===== src/rtl/adder_4bits.sv =====
// Registered ripple-carry adder with carry-in. It produces sum, carry-out and signed overflow.
// The outputs update on every rising clock edge. Reset is synchronous and active-high.
module adder_4bits #(
   parameter int WIDTH = 4
) (
   input  logic             clk,
   input  logic             rst,
   input  logic [WIDTH-1:0] A,
   input  logic [WIDTH-1:0] B,
   input  logic             cin,
   output logic [WIDTH-1:0] Sum,
   output logic             cout,
   output logic             overflow
);

   logic [WIDTH:0]   carry;
   logic [WIDTH-1:0] sum_d;
   logic             cout_d;
   logic             ovf_d;

   logic [WIDTH-1:0] sum_q;
   logic             cout_q;
   logic             ovf_q;

   // NOTE: the carry chain is built in a single always_comb block using blocking assignments.
   // Each stage reads the carry that the previous iteration just wrote.
   // Every variable gets a default first, so no latch is inferred.
   always_comb begin
      carry    = '0;
      sum_d    = '0;
      carry[0] = cin;
      for (int i = 0; i < WIDTH; i++) begin
         sum_d[i]   = A[i] ^ B[i] ^ carry[i];
         carry[i+1] = (A[i] & B[i]) | (carry[i] & (A[i] ^ B[i]));
      end
      cout_d = carry[WIDTH];
      // Signed overflow: the carry into the sign bit disagrees with the carry out of it.
      ovf_d  = carry[WIDTH] ^ carry[WIDTH-1];
   end

   // NOTE: state registers use non-blocking assignments only.
   // Reset takes priority, and the operands presented on a reset edge are dropped.
   always_ff @(posedge clk) begin
      if (rst) begin
         sum_q  <= '0;
         cout_q <= 1'b0;
         ovf_q  <= 1'b0;
      end else begin
         sum_q  <= sum_d;
         cout_q <= cout_d;
         ovf_q  <= ovf_d;
      end
   end

   assign Sum      = sum_q;
   assign cout     = cout_q;
   assign overflow = ovf_q;

endmodule


===== config.mk =====
export PLATFORM = asap7
export DESIGN_NAME = adder_4bits
export DESIGN_NICKNAME = d
export VERILOG_FILES = /design/src/rtl/adder_4bits.sv
export SDC_FILE = /design/constraint.sdc
export NUM_CORES = 1
export LEC_CHECK = 0
export BUFFER_PORTS_ARGS = -buffer_cell BUFx2_ASAP7_75t_R
export CORE_AREA = 1 1 5.1 5.3
export CORNER = BC
export DETAILED_ROUTE_END_ITERATION = 6
export DIE_AREA = 0 0 6.1 6.3
export PLACE_DENSITY = 0.52
export SKIP_LAST_GASP = 1
export SYNTH_ARGS = -nofsm -noshare
export SYNTH_HDL_FRONTEND = slang
export SYNTH_SLANG_ARGS = --single-unit
export TNS_END_PERCENT = 1

===== constraint.sdc =====
# times in ps, capacitances in fF
create_clock -name clk -period 216 [get_ports clk]
set_clock_uncertainty 10 [all_clocks]
set_input_delay 43.2 -clock clk [delete_from_list [all_inputs] [get_ports clk]]
set_output_delay 43.2 -clock clk [all_outputs]
set_load 2 [all_outputs]

; Word-level counts from Yosys, hierarchy flattened
; Cells that the tools add are included.
[word_totals]
reg_bits = 6
output_inout_bits = 6
[classes]
bitwise = 21
[ops]
columns = op, count
row1 = 1-bit bitwise XOR, 9
row2 = 1-bit AND, 8
row3 = 1-bit bitwise OR, 4

; Depth between registers and ports, before layout
[logic_depth]
ltp_word = 10
mapped_depth = 7

; Worst setup path after synthesis
; Ideal clock, no wire load.
[synth_timing]
kind = input port to flip-flop
start = input port B[0]
end = register sum_q[3], in the netlist Sum[3]
setup_time_ps = 15.0
arrival_time_ps = 172.5
required_ps = 191.0
path_slack_ps = 18.4
path_stages = 7
path_cell_list = FAx1 -> INVx1 -> FAx1 -> FAx1 -> INVx1 -> FAx1 -> AND2x2
[synth_via]
elab_chain_cells = 8
elab_cells_between_ends = 9
[synth_lines]
columns = item, line
row1 = start: declaration, 9  ; input logic [WIDTH-1:0] B,
row2 = 1-bit bitwise XOR, 34  ; carry[i+1] = (A[i] & B[i]) | (carry[i] & (A[i] ^ B[i]));
row3 = 1-bit AND, 34
row4 = 1-bit bitwise OR *, 34
row5 = 1-bit AND *, 34
row6 = 1-bit bitwise OR *, 34
row7 = 1-bit AND *, 34
row8 = 1-bit bitwise OR *, 34
row9 = 1-bit bitwise XOR *, 33  ; sum_d[i] = A[i] ^ B[i] ^ carry[i];
row10 = net sum_d[3], 17  ; logic [WIDTH-1:0] sum_d;
row11 = end signal: assignment, 49  ; sum_q <= sum_d;
row12 = end: declaration, 21  ; logic [WIDTH-1:0] sum_q;
; The timed path passes the listed nets; every way through them passes the cells marked *.
; A chain may end at the register's enable or synchronous reset.

; Worst setup path in the final report
; Same ends and word-level chain as after synthesis.

==> reports/summary.txt <==
DR vias/cell: 3.08
Crit share post-route: 85.9%
Critical path class: primary input to flop
Slew Limit Fails: 0
Share of layout cells above drive strength 1: 46.0%
Avg Inst Size Synth: 0.124 µm²
DRT iter0 DRCs: 0
Die Y-Extent: 6.30 µm
Post-layout util: 37.2%
Buffers and inverters on the worst path: 3
Sequential-to-total area share from yosys stat: 45.5%
Setup violations, final: 0
Io pins: 17
TritonCTS Buffers: 3
Port-buffer cells: 16
Register area: 1.75 µm²
CTS Sinks: 6
Synth top area cells: DFFHQNx1 45%, FAx1 21%, INVx1 15%, AND2x2 6.8%, AND3x1 4.5%
Worst path slowest cell: FAx1
Drc violations: 0
Count leader, synth: INVx1
Synth unique cells: 7
Synthesis-to-layout area growth: 58.7%
Vias: 246
Final net count: 67
Worst EP arrival: 192 ps
Data required time of the worst path: 223 ps
Ant diodes: 0
Post-CTS sizing: 0
CTS tree: built
Row count: 15
Vias in the first global route: 311
Total grt overflow: 0
Drt wl/cell: 0.663 µm
Pin count of the biggest net entering global routing: 5
Post-synth ARST share: 0%
RSZ-0062 raised after global routing: false
Hold WS: 15.9 ps
Fmax: 5390 MHz
Share of the synthesized area in the top cell type: 45.5%
PD cells: 18,000 nW/µm²
GR Util All Layers: 2.33%
Top post-synthesis cells by count: 13 x INVx1, 6 x DFFHQNx1, 4 x FAx1
Worst Hold Class: primary input to flop
First-pass detailed-route iteration total: 1
Post-CTS Setup Bufs: 0
Type of origin of the critical path: primary input
Final HPWL from detailed placement: 53 µm
Synthesized area: 3.85 µm²
Core Region: 16.4 µm²
Crit path time final: 185 ps
Peak supply drop: 0.00368 V
Dpl cells: 77
Leakage: 0.00318 µW
Yosys reg bits: 6
Status: finished, final reports clean
Clock Tree Buf Depth: 2
Tot Pwr: 110 µW
Critical Path End Type: flop
CP top delay family: adder cells
Root Buffer: BUFx2
Measured slew at the worst slew-check pin: 34.8 ps
Crit path max fanout: 2
CTS clock-pin slew for the worst setup and hold paths: 9 ps
Multi-input logic area: 1.53 µm²
Hold Buf Count CTS: 0
Finished Layout Cells: 80
Leading area contributor after synthesis: DFFHQNx1
Fillcell total: 91
Chip Width: 6.10 µm
Final hold violations: 0
Most numerous cell on the critical path: FAx1
Mapped Nets: 46
Post-Route WL: 53 µm
First-pass GRT wire length: 101 µm
GPL Wtd Cong: 0.457
H-tree depth: 1
Leading register cell type out of synthesis: DFFHQNx1
Synth warn: 1
Cell Chain, Critical Path: BUFx2, FAx1, INVx1, FAx1, FAx1, INVx1, FAx1, AND2x2
Cells after synthesis: 31
Max Cap Viol: 0
Initial core utilization: 23.5%
DRT antenna net count: 0
CP max stage delay: 29 ps
Die Area: 38.4 µm²
Slew HR: 89.1%
path summary, 6_finish.rpt:
check  from           endpoint  slack [ps]  depth (start not counted)
max    B[0]  Sum[3]$_SDFF_PP0_          31                          8
min     rst  Sum[1]$_SDFF_PP0_          16                          2
registers in the layout, summed over array words and instances, names as in the netlist:
name	flops
Sum	4
cout	1
overflow	1
per-layer routing:
metal | share of wire [%] | wire length, µm | vias up | GRT usage (%)
M1 | - | - | 113 | -
M2 | 21 | 11 | 99 | 3.10
M3 | 30 | 16 | 21 | 2.60
M4 | 23 | 12 | 13 | 1.83
M5 | 25 | 13 | 0 | 4.68
M6 | 0 | 0 | 0 | 0
M7 | 0 | 0 | - | 0
power by group:
part / internal, µW / switching [µW]
combinational: 14.6 / 13.7
sequential: 48.1 / 1.14
clock: 18.4 / 13.9
cell families (layout without fill, tap and decap cells):
| logic type | count (synthesis) | count (layout) | synth area share (%) |
|---|---|---|---|
| compound gates | 1 | 1 | 2.65 |
| buf+inv | 13 | 32 | 14.8 |
| flops | 6 | 6 | 45.5 |
| simple gates | 7 | 7 | 15.9 |
| fa+ha+maj | 4 | 4 | 21.2 |
placed cells by master (no fill, tap or decap):
master     n
BUFx2     19
DFFHQNx1   6
OA21x2     1
AND2x2     3
AND3x1     2
INVx1     13
NOR2x1     2
FAx1       4
area by class of cell:
type,count,share of cell area [%]
clock buffers,3,3.58
multi-input cells,12,25.1
well taps,30,14.3
inverters,13,9.31
repair buffers,16,19.1
flip-flops and latches,6,28.6
per-stage QoR:
| step | worst slack (ps) | TNS (ps) | cell area, µm² |
|---|---|---|---|
| 2_1_floorplan | 18.4 | 0 | 3.85 |
| 3_3_place_gp | -1.51 | -1.51 | 5.89 |
| 3_5_place_dp | -2.63 | -2.63 | 5.89 |
| 4_1_cts | 29.2 | 0 | 6.11 |
| 5_1_grt | 25.5 | 0 | 6.11 |
| 6_report | 30.5 | 0 | 6.11 |
Note: power is estimated with default switching activity, not from simulation.
